--- src/rtl/dmem_arbiter.sv ---
// Arbiter that shares one single-ported data memory between the CPU MEM stage and a DMA/debug requester.
// Each grant is a fixed four-cycle sequence: sample (IDLE), address setup, access, acknowledge.
module dmem_arbiter #(
  parameter int AW           = 32,
  parameter int DW           = 32,
  parameter bit CPU_PRIORITY = 1'b0
) (
  input  logic          clk,
  input  logic          rst,
  input  logic          cpu_req,
  input  logic          cpu_we,
  input  logic [AW-1:0] cpu_addr,
  input  logic [DW-1:0] cpu_wdata,
  output logic          cpu_ack,
  output logic [DW-1:0] cpu_rdata,
  input  logic          dma_req,
  input  logic          dma_we,
  input  logic [AW-1:0] dma_addr,
  input  logic [DW-1:0] dma_wdata,
  output logic          dma_ack,
  output logic [DW-1:0] dma_rdata,
  output logic [AW-1:0] mem_addr,
  output logic [DW-1:0] mem_wdata,
  output logic          mem_we,
  output logic          mem_re,
  input  logic [DW-1:0] mem_rdata,
  output logic          busy,
  output logic          owner
);

  // state  | meaning
  // IDLE   | sample requests, pick and latch the winner
  // GRANT  | drive latched address/data, read enable only
  // ACCESS | one-cycle write strobe, or read capture
  // RESP   | one-cycle ack to the owner
  typedef enum logic [1:0] {IDLE, GRANT, ACCESS, RESP} state_t;

  state_t          state, state_nxt;
  logic            owner_q;
  logic            last_owner;
  logic            we_q;
  logic [AW-1:0]   addr_q;
  logic [DW-1:0]   wdata_q;
  logic [DW-1:0]   cpu_rdata_q;
  logic [DW-1:0]   dma_rdata_q;
  logic            any_req;
  logic            win_dma;

  assign any_req = cpu_req | dma_req;

  // On a tie, round-robin hands the grant to whoever did not win last time.
  always_comb begin
    win_dma = dma_req;
    if (cpu_req && dma_req) begin
      win_dma = CPU_PRIORITY ? 1'b0 : !last_owner;
    end
  end

  always_ff @(posedge clk) begin
    if (!rst) begin
      state <= IDLE;
    end else begin
      state <= state_nxt;
    end
  end

  always_comb begin
    state_nxt = state;
    mem_we    = 1'b0;
    mem_re    = 1'b0;
    cpu_ack   = 1'b0;
    dma_ack   = 1'b0;
    case (state)
      IDLE: begin
        if (any_req) begin
          state_nxt = GRANT;
        end
      end
      GRANT: begin
        state_nxt = ACCESS;
        mem_re    = !we_q;
      end
      ACCESS: begin
        state_nxt = RESP;
        mem_we    = we_q;
        mem_re    = !we_q;
      end
      RESP: begin
        state_nxt = IDLE;
        cpu_ack   = !owner_q;
        dma_ack   = owner_q;
      end
      default: begin
        state_nxt = IDLE;
      end
    endcase
  end

  always_ff @(posedge clk) begin
    if (!rst) begin
      owner_q     <= 1'b0;
      last_owner  <= 1'b1;
      we_q        <= 1'b0;
      addr_q      <= '0;
      wdata_q     <= '0;
      cpu_rdata_q <= '0;
      dma_rdata_q <= '0;
    end else begin
      if (state == IDLE && any_req) begin
        owner_q <= win_dma;
        we_q    <= win_dma ? dma_we    : cpu_we;
        addr_q  <= win_dma ? dma_addr  : cpu_addr;
        wdata_q <= win_dma ? dma_wdata : cpu_wdata;
      end
      if (state == ACCESS && !we_q) begin
        if (owner_q) begin
          dma_rdata_q <= mem_rdata;
        end else begin
          cpu_rdata_q <= mem_rdata;
        end
      end
      if (state == RESP) begin
        last_owner <= owner_q;
      end
    end
  end

  // Memory address/data come straight from the latches so late input changes cannot leak in.
  assign mem_addr  = addr_q;
  assign mem_wdata = wdata_q;
  assign cpu_rdata = cpu_rdata_q;
  assign dma_rdata = dma_rdata_q;
  assign busy      = (state != IDLE);
  assign owner     = owner_q;

endmodule

--- config.mk ---
export PLATFORM = asap7
export DESIGN_NAME = dmem_arbiter
export DESIGN_NICKNAME = d
export VERILOG_FILES = /design/src/rtl/dmem_arbiter.sv
export SDC_FILE = /design/constraint.sdc
export NUM_CORES = 1
export LEC_CHECK = 0
export BUFFER_PORTS_ARGS = -buffer_cell BUFx2_ASAP7_75t_R
export CORE_UTILIZATION = 49
export CORNER = TC
export DETAILED_ROUTE_END_ITERATION = 7
export PLACE_DENSITY = 0.82
export SETUP_SLACK_MARGIN = 20.0
export SLEW_MARGIN = 20
export SYNTH_ARGS = -nofsm -noshare
export SYNTH_HDL_FRONTEND = slang
export SYNTH_SLANG_ARGS = --single-unit
export TNS_END_PERCENT = 1
--- constraint.sdc ---
# times in ps, capacitances in fF
create_clock -name clk -period 332 [get_ports clk]
set_clock_uncertainty 10 [all_clocks]
set_input_delay 66.4 -clock clk [delete_from_list [all_inputs] [get_ports clk]]
set_output_delay 66.4 -clock clk [all_outputs]
set_load 1 [all_outputs]
--- asap7_excerpts/config.mk ---
# Some lines of asap7/config.mk
# A value set with ?= is a default, which the design's own settings replace.
export DONT_USE_CELLS          = *x1p*_ASAP7* *xp*_ASAP7*
export DONT_USE_CELLS          += SDF* ICG*
export MIN_ROUTING_LAYER       ?= M2
export MIN_CLK_ROUTING_LAYER   ?= M4
export MAX_ROUTING_LAYER       ?= M7
--- asap7_excerpts/tech.lef ---
# Some lines of asap7/lef/asap7_tech_1x_201209.lef
LAYER M2
  TYPE ROUTING ;
  DIRECTION HORIZONTAL ;
  WIDTH 0.018 ;
  PITCH 0.045 0.036 ;
END M2
LAYER M3
  TYPE ROUTING ;
  DIRECTION VERTICAL ;
  PITCH 0.036 ;
  WIDTH 0.018 ;
END M3
LAYER M4
  TYPE ROUTING ;
  DIRECTION HORIZONTAL ;
  PITCH 0.048 ;
  WIDTH 0.024 ;
END M4
LAYER M5
  TYPE ROUTING ;
  DIRECTION VERTICAL ;
  PITCH 0.048 ;
  WIDTH 0.024 ;
END M5
LAYER M6
  TYPE ROUTING ;
  DIRECTION HORIZONTAL ;
  PITCH 0.064 ;
  WIDTH 0.032 ;
END M6
LAYER M7
  TYPE ROUTING ;
  DIRECTION VERTICAL ;
  PITCH 0.064 ;
  WIDTH 0.032 ;
  TYPE ROUTING ;
  DIRECTION VERTICAL ;
END M7
# Some lines of asap7/lef/asap7sc7p5t_28_R_1x_220121a.lef
SITE asap7sc7p5t
  CLASS CORE ;
  SIZE 0.054 BY 0.270 ;
END asap7sc7p5t
--- asap7_excerpts/setRC.tcl ---
# Some lines of asap7/setRC.tcl
# kohm/um and fF/um, for estimates until the routed wires are extracted.
set_layer_rc -layer M2 -resistance 4.62311E-02 -capacitance 1.84542E-01
set_layer_rc -layer M3 -resistance 3.63251E-02 -capacitance 1.53955E-01
set_layer_rc -layer M4 -resistance 2.03083E-02 -capacitance 1.89434E-01
set_layer_rc -layer M5 -resistance 1.93005E-02 -capacitance 1.71593E-01
set_layer_rc -layer M6 -resistance 1.18619E-02 -capacitance 1.76146E-01
set_layer_rc -layer M7 -resistance 1.25311E-02 -capacitance 1.47030E-01
set_wire_rc -signal -resistance 3.23151E-02 -capacitance 1.73323E-01
set_wire_rc -clock -resistance 5.13971E-02 -capacitance 1.44549E-01
--- asap7_excerpts/cells.lib ---
/* An excerpt, not the whole library; the values are those that the flow read. Cells: for some kinds
   of gate, the type with the most instances after synthesis (run 1). It also covers part of the
   worst setup path after synthesis (run 1). Some of that path's arcs have their delay table, in
   full. Where several tables fit an arc's edges, the slowest sets its delay; tables that set no
   delay on this path are left out. All files have the units and conditions of the first. Other
   cells, attributes and tables are omitted. */
/* asap7/lib/NLDM/asap7sc7p5t_INVBUF_RVT_TT_nldm_220122.lib.gz */
library (asap7sc7p5t_INVBUF_RVT_TT_nldm_211120) {
  delay_model : table_lookup;
  capacitive_load_unit (1,ff);
  leakage_power_unit : "1pW";
  time_unit : "1ps";
  voltage_unit : "1V";
  nom_temperature : 25;
  nom_voltage : 0.7;
  operating_conditions (PVT_0P7V_25C) {
    process : 1;
    temperature : 25;
    voltage : 0.7;
  }
  lu_table_template (delay_template_7x7_x1) {
    variable_1 : input_net_transition;
    variable_2 : total_output_net_capacitance;
  }
  cell (BUFx6f_ASAP7_75t_R) {
    area : 0.1458;
    pin (Y) {
      direction : output;
      function : "A";
      timing () {
        related_pin : "A";
        timing_sense : positive_unate;
        timing_type : combinational;
        cell_fall (delay_template_7x7_x1) {
          index_1 ("5, 10, 20, 40, 80, 160, 320");
          index_2 ("2.88, 5.76, 11.52, 23.04, 46.08, 92.16, 184.32");
          values ( \
            "15.8558, 18.1043, 21.8641, 28.5753, 41.4033, 66.7055, 117.228", \
            "17.6858, 19.9362, 23.7036, 30.4251, 43.2495, 68.5685, 119.083", \
            "21.2604, 23.4789, 27.2467, 33.9522, 46.7578, 72.028, 122.543", \
            "27.2737, 29.6023, 33.501, 40.2615, 53.0502, 78.4474, 128.971", \
            "35.5785, 38.1133, 42.1747, 49.1103, 61.9839, 87.2891, 137.748", \
            "46.8189, 49.6562, 54.0969, 61.3466, 74.2953, 99.6163, 150.213", \
            "62.2754, 65.5446, 70.569, 78.3292, 91.6669, 116.761, 167" \
          );
        }
      }
    }
    pin (A) {
      direction : input;
      capacitance : 1.20287;
    }
  }
  cell (INVx1_ASAP7_75t_R) {
    area : 0.04374;
    leakage_power () {
      value : 51.1588;
    }
    pin (Y) {
      direction : output;
      function : "!A";
    }
    pin (A) {
      direction : input;
      capacitance : 0.619928;
    }
  }
}
/* asap7/lib/NLDM/asap7sc7p5t_OA_RVT_TT_nldm_211120.lib.gz */
library (asap7sc7p5t_OA_RVT_TT_nldm_211120) {
  lu_table_template (delay_template_7x7_x1) {
    variable_1 : input_net_transition;
    variable_2 : total_output_net_capacitance;
  }
  cell (OA211x2_ASAP7_75t_R) {
    area : 0.11664;
    leakage_power () {
      value : 158.446;
    }
    pin (Y) {
      direction : output;
      function : "(A1 * B * C) + (A2 * B * C)";
      timing () {
        related_pin : "B";
        timing_sense : positive_unate;
        timing_type : combinational;
        when : "(A1 * !A2 * C)";
        cell_rise (delay_template_7x7_x1) {
          index_1 ("5, 10, 20, 40, 80, 160, 320");
          index_2 ("1.44, 2.88, 5.76, 11.52, 23.04, 46.08, 92.16");
          values ( \
            "26.8818, 31.0281, 37.9467, 50.1632, 73.3095, 118.95, 209.947", \
            "28.1596, 32.3016, 39.224, 51.4423, 74.5994, 120.24, 211.237", \
            "30.5514, 34.6914, 41.607, 53.8302, 76.9886, 122.632, 213.629", \
            "35.2752, 39.3389, 46.2939, 58.5393, 81.6918, 127.335, 218.341", \
            "41.9264, 46.1961, 53.2508, 65.6439, 88.9359, 134.556, 225.561", \
            "51.2386, 55.7007, 62.8966, 75.3575, 98.6888, 144.629, 235.633", \
            "61.6495, 66.6284, 74.2375, 86.9493, 110.284, 155.894, 247.075" \
          );
        }
      }
    }
    pin (A1) {
      direction : input;
      capacitance : 0.488092;
    }
    pin (A2) {
      direction : input;
      capacitance : 0.516908;
    }
    pin (B) {
      direction : input;
      capacitance : 0.393812;
    }
    pin (C) {
      direction : input;
      capacitance : 0.404454;
    }
  }
}
/* asap7/lib/NLDM/asap7sc7p5t_SEQ_RVT_TT_nldm_220123.lib */
library (asap7sc7p5t_SEQ_RVT_TT_nldm_220123) {
  cell (DFFHQNx1_ASAP7_75t_R) {
    area : 0.2916;
    leakage_power () {
      value : 229.737;
    }
    pin (QN) {
      direction : output;
      function : "IQN";
    }
    pin (CLK) {
      direction : input;
      capacitance : 0.474736;
    }
    pin (D) {
      direction : input;
      capacitance : 0.558822;
    }
    ff (IQN,IQNN) {
      clocked_on : "CLK";
      next_state : "!D";
    }
  }
}
/* asap7/lib/NLDM/asap7sc7p5t_SIMPLE_RVT_TT_nldm_211120.lib.gz */
library (asap7sc7p5t_SIMPLE_RVT_TT_nldm_211120) {
  lu_table_template (delay_template_7x7_x1) {
    variable_1 : input_net_transition;
    variable_2 : total_output_net_capacitance;
  }
  cell (NAND2x1_ASAP7_75t_R) {
    area : 0.08748;
    pin (Y) {
      direction : output;
      function : "(!A) + (!B)";
      timing () {
        related_pin : "B";
        timing_sense : negative_unate;
        timing_type : combinational;
        cell_rise (delay_template_7x7_x1) {
          index_1 ("5, 10, 20, 40, 80, 160, 320");
          index_2 ("0.72, 1.44, 2.88, 5.76, 11.52, 23.04, 46.08");
          values ( \
            "8.419, 11.4826, 17.3441, 28.825, 51.5979, 97.0323, 187.847", \
            "10.162, 13.1686, 19.0423, 30.5922, 53.3917, 98.8044, 189.635", \
            "13.3084, 16.7799, 22.6515, 34.1504, 57.0868, 102.469, 193.251", \
            "17.7759, 22.5123, 29.8862, 41.8162, 64.6018, 110.272, 200.694", \
            "24.1527, 30.6965, 40.686, 55.8825, 79.3889, 124.63, 215.237", \
            "33.4962, 42.2914, 56.0224, 77.1194, 108.249, 155.287, 246.146", \
            "47.5216, 58.9688, 78.0247, 106.629, 149.89, 212.137, 307.112" \
          );
        }
      }
    }
    pin (A) {
      direction : input;
      capacitance : 0.990183;
    }
    pin (B) {
      direction : input;
      capacitance : 0.990331;
    }
  }
}
# Cells and area after synthesis (run 1), for the excerpt's cell types
# cell count total_area_um2
set synth_cell_usage {}
lappend synth_cell_usage {INVx1 134 5.861}
lappend synth_cell_usage {DFFHQNx1 133 38.783}
lappend synth_cell_usage {OA211x2 130 15.163}
lappend synth_cell_usage {NAND2x1 34 2.974}
lappend synth_cell_usage {BUFx6f 13 1.895}
lappend synth_cell_usage {{other types (17)} 231 23.663}
lappend synth_cell_usage {total 675 88.340}

# Slew, load and delay along the worst setup path after synthesis (run 1)
# No wires, ideal clock.
dict set report synth_launch {
  kind {register to register}
  launch_clk_at_ps 0.0
}
# cell arc edges input_transition_ps fanout output_load_fF arc_delay_ps out_arrival_ps
set synth_path_arcs {}
lappend synth_path_arcs {DFFHQNx1 {CLK to QN} {rise to rise} 0.0 1 1.20 48.4 48.4}
lappend synth_path_arcs {BUFx6f {A to Y} {rise to rise} 22.5 8 7.13 23.8 72.2}
lappend synth_path_arcs {INVx4 {A to Y} {rise to fall} 15.0 3 1.67 7.3 79.5}
lappend synth_path_arcs {OR4x2 {D to Y} {fall to fall} 6.9 1 1.20 45.0 124.5}
lappend synth_path_arcs {BUFx6f {A to Y} {fall to fall} 16.4 10 9.26 24.5 149.0}
lappend synth_path_arcs {BUFx4f {A to Y} {fall to fall} 15.3 10 8.96 27.1 176.1}
lappend synth_path_arcs {NAND2x1 {B to Y} {fall to rise} 19.6 1 0.39 11.6 187.8}
lappend synth_path_arcs {OA211x2 {B to Y} {rise to rise} 14.8 1 0.56 26.8 214.5}
dict set report synth_path_end {
  arrival_time_ps 214.5
  required_ps 301.9
  setup_slack_ps 87.4
}

==> flow_summary.toml, run 1 <==
[grt]
grt_pass1_vias = 6852
grt.overflow.total = 0
grt.total_usage_pct = 10.9
grt_max_degree = 134
grt_first_pass_wirelength_mm = 3.40

[routing]
drc = 0
avgRoutedWirePerCell_um = 2.03
drtAntennaViolNets = 0
vias = 7206
drtIter0Drc = 246
via_per_inst = 6.82
drtPass1Iterations = 6
wl_mm = 2.15

[clocking]
cts_max_level = 4
clk_latency_ps = 83
cts_buffers = 17
cts_tree = "done"
cts_buffer_depth = 2
ctsHoldBuffers = 0
cts.sinks = 133
root_buffer = "BUFx4"
clk_pin_slew_ps = 16

[sta]
max_slew_margin_pct = 45.5
worst_pin_slew_ps = 174
rsz0062_at_grt = "true"
fin_crit_ps = 314
setup_tns_ps = 0
setup_viol = 0
hold_viol_final = 0
period_share_pct = 94.5
maxSlewViolCount = 0
fmax_mhz = 3190

[synthesis]
synth_ff_type = "DFFHQNx1"
synth-async-reset-ratio_pct = 0
synth_area_sq_um = 88.3
ys_seq_area_share_pct = 43.9
syn_area_per_cell_sq_um = 0.131
yosysWarnings = 1
syn_nets = 841
synth_cells = 675
synth.most_common_cell = "INVx1"
synth-seq-cells = 133
synthTopCellsByCount = "INVx1, DFFHQNx1, OA211x2"
synth.distinct_cells = 22
synth_largest_area_cell = "DFFHQNx1"
yosys-top-cells-area = "DFFHQNx1, OA211x2, AO221x1"
yosys.area.top_type_share_pct = 43.9

[floorplanning]
rows = 49
coreArea_sq_um = 177
die_w_um = 15.4
start_util_pct = 49.9
pin_count = 300
die_area_sq_um = 238
die_y_um = 15.4

[placed_design]
gp_congestion = 0.559
place_area_sq_um = 109
port_buffers = 299
place_hpwl_mm = 1.60

[setup_path]
critPathBufInv = 1
worst_setup_path_start_kind = "register"
crit_path_max_incr_delay_ps = 73
cp_max_fo = 6
crit_type = "register to primary output"
crit_chain = "XOR2x2 -> AND2x2 -> BUFx3"
worst-path-stages = 3
critPathCaptureType = "primary output"
crit_family = "flip-flops"
slowest_stage = "DFFHQNx2"
cp.required_ps = 256
reg2reg_depth = 5
arrival_ps = 237

[cells_and_area]
syn_to_final_growth_pct = 31.0
design_area_sq_um = 116
drive_gt1_share_pct = 61.3
antenna_cells = 0
finalNetCount = 1112

[pwr]
p_leak_nw = 109
ir_worst_vdd_mv = 4.89
p_per_area_nw_per_um2 = 12200

[worst_hold_path]
hold_path.class = "primary input to register"
min_path_cells = 2

[status]
run_status = "finished clean"

[run]
maxCapViolCount = 0
[registers in the layout, summed over array words and instances (netlist names)]
name        cells
cpu_rdata      32
dma_rdata      32
mem_addr       32
mem_wdata      32
state           2
last_owner      1
owner           1
we_q            1
[power breakdown]
part,total [mW],switching (mW),internal (mW)
Clock,0.552,0.209,0.343
Combinational,0.296,0.132,0.163
Sequential,0.568,0.0166,0.552
[timing repair]
action,CTS,global route
gates resized for setup,3,1
setup buffers,3,0
setup endpoints to repair,3,4
pin swaps,0,1
[stage by stage]
step	utilization [%]	hold WS, ps	total power [mW]	worst slack, ps	cells
CTS	65.3	4.56	1.42	16.2	1057
floorplan	-	56.6	0.783	87.4	675
global placement	61.5	60.2	0.875	53.0	1022
detailed placement	61.5	59.2	0.877	51.3	1022
global route	65.3	2.30	1.45	9.61	1057
finish	65.3	5.40	1.42	18.1	1057
[cell usage in the layout, fill, tap and decap left out]
master / count
BUFx2: 299
INVx1: 133
DFFHQNx1: 131
OA211x2: 130
AND2x2: 67
AO221x1: 65
NAND2x1: 34
OR2x2: 32
BUFx10: 18
BUFx6f: 9
BUFx3: 8
AND3x1: 3
BUFx24: 3
INVx5: 3
INVx3: 3
INVx2: 2
OR3x1: 2
OA21x2: 2
OAI21x1: 2
OR4x2: 2
CKINVDCx5p33: 2
DFFHQNx2: 2
AND2x4: 1
XOR2x2: 1
INVx4: 1
AO21x1: 1
AND4x2: 1
BUFx4: 1
INVx6: 1
[worst reg2reg max path, stage by stage, from the launching register on]
cell,delay [ps]
DFFHQNx2,63
BUFx6f,23
INVx4,7
OR4x2,86
OR2x2,48
OA211x2,35
[logic make-up (layout without fill, tap and decap cells)]
kind of cell    Yosys count  after routing  synth area share (%)
compound gates          200            200                  28.5
simple gates            142            142                  14.2
flops                   133            133                  43.9
xor+xnor                  1              1                 0.182
buf+inv                 199            483                  13.2
[final timing paths]
check           startpoint             to  slack [ps]
max               state[1]         mem_re          18
min          mem_rdata[12]  dma_rdata[12]           5
min reg2reg     last_owner     last_owner          60
max reg2reg       state[0]   cpu_rdata[7]          52
[routing by layer]
layer,up-vias,track usage [%],routed length [um]
M1,2850,-,-
M2,3588,22.5,737
M3,605,19.0,908
M4,163,7.87,354
M5,0,4.96,150
M6,0,0,0
M7,-,0,0
[layout make-up]
| class | count | area [sq um] |
|---|---|---|
| well taps | 98 | 2.86 |
| flip-flops and latches | 133 | 38.8 |
| repair buffers | 315 | 23.7 |
| multi-input cells | 343 | 37.9 |
| clock buffers | 23 | 5.16 |
| fillers | 901 | 61.4 |
| clock inverters | 9 | 1.28 |
| inverters | 136 | 6.02 |
No activity file was read; power rests on OpenSTA's default activity.
==> run 2, diff against run 1 <==
--- a/config.mk
+++ b/config.mk
@@ -10,7 +10,6 @@
 export CORNER = TC
 export DETAILED_ROUTE_END_ITERATION = 7
 export PLACE_DENSITY = 0.82
-export SETUP_SLACK_MARGIN = 20.0
 export SLEW_MARGIN = 20
 export SYNTH_ARGS = -nofsm -noshare
 export SYNTH_HDL_FRONTEND = slang
==> run 2 against run 1 <==
  * Worst setup slack worse by 7.7 ps
  * Clock power about the same
  * Critical path depth unchanged
  * Combinational power about the same
  * Sequential power about the same
  * Critical endpoint is now cpu_ack
  * Fmax shrank 2.4%
  * Cell count barely moved
  * Core utilization down 0.066 points
  * Global-route usage barely moved
  * Power barely moved
  * Die area stayed put
  * First-iteration DRC count up 2.0%
==> flow_summary.toml, run 2 (same netlist as run 1, synthesis figures left out) <==
[worst_hold_path]
min_path_cells = 2
hold_path.class = "primary input to register"

[grt]
grt_pass1_vias = 6840
grt_max_degree = 134
grt.total_usage_pct = 10.9
grt.overflow.total = 0
grt_first_pass_wirelength_mm = 3.40

[pwr]
ir_worst_vdd_mv = 4.90
swShare_pct = 25.3
p_leak_nw = 109
power_frac_seq_pct = 40.2
p_sw_mw = 0.358
p_clk_share_pct = 39.0
combinationalPowerShare_pct = 20.8
p_per_area_nw_per_um2 = 12200
p_int_mw = 1.06

[placed_design]
port_buffers = 299
gp_congestion = 0.559
place_hpwl_mm = 1.60
detailedPlace.worstSlack_ps = 51.3

[floorplanning]
start_util_pct = 49.9
die_area_sq_um = 238
die_y_um = 15.4
coreArea_sq_um = 177
pin_count = 300
die_w_um = 15.4
rows = 49

[routing]
wl_mm = 2.15
drtPass1Iterations = 4
drtIter0Drc = 251
via_per_inst = 6.84
drtAntennaViolNets = 0
vias = 7221
avgRoutedWirePerCell_um = 2.04
drc = 0

[sta]
maxSlewViolCount = 0
fin_crit_ps = 322
fmax_mhz = 3110
setup_tns_ps = 0
hold_viol_final = 0
layout_setup_ws_ps = 10.4
worst_pin_slew_ps = 170
rsz0062_at_grt = "false"
max_slew_margin_pct = 46.9
setup_viol = 0
period_share_pct = 96.9

[run]
maxCapViolCount = 0

[clocking]
cts_buffers = 17
clk_pin_slew_ps = 16
root_buffer = "BUFx4"
cts_tree = "done"
cts_max_level = 4
clk_latency_ps = 83
cts_buffer_depth = 2
cts.sinks = 133
ctsHoldBuffers = 0

[status]
run_status = "finished clean"

[setup_path]
cp.required_ps = 256
critPathCaptureType = "primary output"
cp_max_fo = 7
reg2reg_depth = 5
worst_setup_path_start_kind = "register"
arrival_ps = 245
crit_type = "register to primary output"
rrSetupSlack_ps = 49

[cells_and_area]
finalNetCount = 1111
final_cell_mix = "BUFx2, INVx1, DFFHQNx1, OA211x2, AND2x2"
syn_to_final_growth_pct = 30.9
antenna_cells = 0
final_common_cell = "BUFx2"
drive_gt1_share_pct = 61.2
[run 2: final cells by class]
cell class                      count  area [sq um]
Clock buffer                       23          5.16
Sequential cell                   133          38.8
Clock inverter                      9          1.28
Multi-Input combinational cell    343          37.9
Timing Repair Buffer              314          23.6
Tap cell                           98          2.86
Inverter                          136          6.01
Fill cell                         905          61.5
[run 2: critical path: stages, from the launching register on]
cell      delay [ps]
DFFHQNx2          74
INVx1             28
AND3x1            35
BUFx2             24
[run 2: timing repair]
| action | in CTS | in global routing |
|---|---|---|
| resized for setup | 1 | 1 |
| setup buffers | 0 | 2 |
| endpoints found under the setup margin | 1 | 2 |
| cloned | 0 | 0 |
[run 2: per-stage QoR]
stage | hold WS, ps | power (mW) | cell area [sq um] | std cells | utilization, %
3_5_place_dp | 59.2 | 0.877 | 109 | 1022 | 61.5
4_1_cts | 4.56 | 1.42 | 115 | 1054 | 65.1
5_1_grt | 2.30 | 1.45 | 116 | 1056 | 65.3
3_3_place_gp | 60.2 | 0.875 | 109 | 1022 | 61.5
6_report | 5.17 | 1.42 | 116 | 1056 | 65.3
2_1_floorplan | 56.6 | 0.783 | 88.3 | 675 | -
[run 2: worst paths after layout]
check | from | end
setup reg to reg | state[0] | cpu_rdata[9]
hold / removal | mem_rdata[12] | dma_rdata[12]
hold reg to reg | last_owner | last_owner
setup / recovery | state[1] | cpu_ack
[run 2: per-layer routing]
layer	routed length [um]	GRT usage, %
M2	743	22.5
M3	909	19.0
M4	346	7.87
M5	151	4.96
M6	0	0
M7	0	0
[run 2: power groups by stage]
| stage | Sequential (mW) | Clock [mW] | Combinational (mW) |
|---|---|---|---|
| final | 0.568 | 0.553 | 0.295 |
| after global routing | 0.570 | 0.570 | 0.311 |
| after CTS | 0.569 | 0.556 | 0.294 |
| after detailed placement | 0.584 | 0 | 0.293 |
| after global placement | 0.583 | 0 | 0.292 |
| after floorplan | 0.581 | 0 | 0.201 |
==> run 3, diff against run 2 <==
--- a/config.mk
+++ b/config.mk
@@ -5,11 +5,10 @@
 export SDC_FILE = /design/constraint.sdc
 export NUM_CORES = 1
 export LEC_CHECK = 0
-export BUFFER_PORTS_ARGS = -buffer_cell BUFx2_ASAP7_75t_R
-export CORE_UTILIZATION = 49
+export BUFFER_PORTS_ARGS = -buffer_cell BUFx4_ASAP7_75t_R
+export CORE_UTILIZATION = 35
 export CORNER = TC
 export DETAILED_ROUTE_END_ITERATION = 7
-export PLACE_DENSITY = 0.82
 export SLEW_MARGIN = 20
 export SYNTH_ARGS = -nofsm -noshare
 export SYNTH_HDL_FRONTEND = slang
==> constraint.sdc (replaced) <==
# times in ps, capacitances in fF
create_clock -name clk -period 322 [get_ports clk]
set_clock_uncertainty 10 [all_clocks]
set_input_delay 64.4 -clock clk [delete_from_list [all_inputs] [get_ports clk]]
set_output_delay 64.4 -clock clk [all_outputs]
set_load 1 [all_outputs]
==> run 3 against run 2 <==
  * Worst setup slack worse by 0.91 ps
  * Critical path depth up 1
  * Non-clock buffer count increased by 7
  * Register-to-register slack worse by 14 ps
  * Global-route usage is 1.9 points lower
  * Die area is 34% higher
  * Critical path type unchanged
  * Critical endpoint is now busy
  * Largest cell class unchanged
  * Highest routed layer unchanged
==> flow_summary.toml, run 3 (same netlist as run 1, synthesis figures left out) <==
[sta]
period_share_pct = 97.0
hold_viol_final = 0
worst_pin_slew_ps = 132
setup_viol = 0
setup_tns_ps = 0
rsz0062_at_grt = "false"
fmax_mhz = 3200
layout_setup_ws_ps = 9.53
maxSlewViolCount = 0
fin_crit_ps = 312
max_slew_margin_pct = 58.8

[setup_path]
slowest_stage = "DFFHQNx2"
crit_chain = "BUFx3 -> AND2x4 -> INVx1 -> BUFx4"
reg2reg_depth = 5
crit_path_max_incr_delay_ps = 73
reg2reg_from = "state[1]"
arrival_ps = 238
critPathCaptureType = "primary output"
worst_setup_path_start_kind = "register"
cp.required_ps = 248
r2r-end = "dma_rdata[7]"
cp_max_fo = 6
rrSetupSlack_ps = 35
crit_type = "register to primary output"

[cells_and_area]
post-route-util_pct = 50.4
multiInputGateArea_sq_um = 37.9
final_cells = 1080
syn_to_final_growth_pct = 41.3
fillers = 1317
final_cell_mix = "BUFx4, INVx1, DFFHQNx1, OA211x2, AND2x2"
final_common_cell = "BUFx4"
design_area_sq_um = 125
drive_gt1_share_pct = 61.4
regArea_sq_um = 38.8
finalNetCount = 1118
antenna_cells = 0

[placed_design]
gp_congestion = 0.550
place_area_sq_um = 119
port_buffers = 299
detailedPlace.worstSlack_ps = 45.8
place_hpwl_mm = 1.76
dp_cells = 1045

[clocking]
cts_max_level = 4
clk_pin_slew_ps = 16
cts_buffers = 17
cts.sinks = 133
cts_tree = "done"
cts_buffer_depth = 2
ctsHoldBuffers = 0
root_buffer = "BUFx4"
clk_latency_ps = 82

[floorplanning]
die_w_um = 17.9
die_area_sq_um = 320
coreArea_sq_um = 248
rows = 58
start_util_pct = 35.7
pin_count = 300
die_y_um = 17.9

[grt]
grt_first_pass_wirelength_mm = 3.69
grt_pass1_vias = 7029
m3_usage_pct = 15.0
m4_usage_pct = 7.09
grt.overflow.total = 0
use_m2_pct = 19.4
grt_max_degree = 58
grt.total_usage_pct = 9.07
top_usage_layer = "M2"

[pwr]
p_leak_nw = 128
p_per_area_nw_per_um2 = 12000
ir_worst_vdd_mv = 5.07

[routing]
vias = 7141
drtIter0Drc = 194
drtAntennaViolNets = 0
wl_mm = 2.41
via_per_inst = 6.61
avgRoutedWirePerCell_um = 2.23
drc = 0
drtPass1Iterations = 5

[run]
maxCapViolCount = 0

[worst_hold_path]
hold_path.class = "primary input to register"
worst_hold_startpoint = "mem_rdata[29]"
hold_end = "dma_rdata[29]"
min_path_cells = 2

[status]
run_status = "finished clean"
run 3: cell count changes in the layout (fill, tap and decap cells not counted), sizes merged:
cell     delta
INV         -1
CKINVDC     -2
BUF         +9
run 3: stage by stage:
stage / total power, mW / hold WS, ps
floorplan: 0.807 / 56.6
global placement: 0.960 / 58.8
detailed placement: 0.960 / 58.6
CTS: 1.51 / 7.92
global route: 1.55 / 4.22
finish: 1.50 / 10.9
run 3: worst max path at each step:
stage / startpoint / to / cells past startpoint
global route: state[1] / busy / 4
global placement: dma_req / mem_wdata[10] / 6
detailed placement: dma_req / mem_addr[25] / 5
floorplan: state[0] / dma_rdata[23] / 7
finish: state[1] / busy / 4
CTS: state[1] / mem_re / 3
run 3: cell type report:
class | count | area share, %
Sequential cell | 133 | 31.1
Multi-Input combinational cell | 343 | 30.4
Timing Repair Buffer | 321 | 26.3
Inverter | 136 | 4.83
Clock buffer | 25 | 4.21
Tap cell | 116 | 2.71
Clock inverter | 6 | 0.467
run 3: worst max-delay path: cells and delay by family, from the launching register on:
family | cells | cell delay [ps]
flops | 1 | 73
buf+inv | 3 | 60
simple gates | 1 | 21
run 3: layer usage:
metal  vias to the layer above  wire, um
M7                           -         0
M6                           0         0
M5                           0       150
M1                        2861         -
M4                         158       383
M2                        3614       922
M3                         508       951
run 3: what timing repair did:
item                                    4_1_cts  5_1_grt
gates resized for setup                       2        1
pin swaps                                     0        1
setup buffers                                 1        3
endpoints found under the setup margin        2        2
run 3: where the power goes:
| group | total (mW) | internal, mW | switching (mW) |
|---|---|---|---|
| logic | 0.360 | 0.220 | 0.139 |
| clock network | 0.557 | 0.349 | 0.208 |
| registers | 0.586 | 0.569 | 0.0169 |
| total | 1.50 | 1.14 | 0.364 |
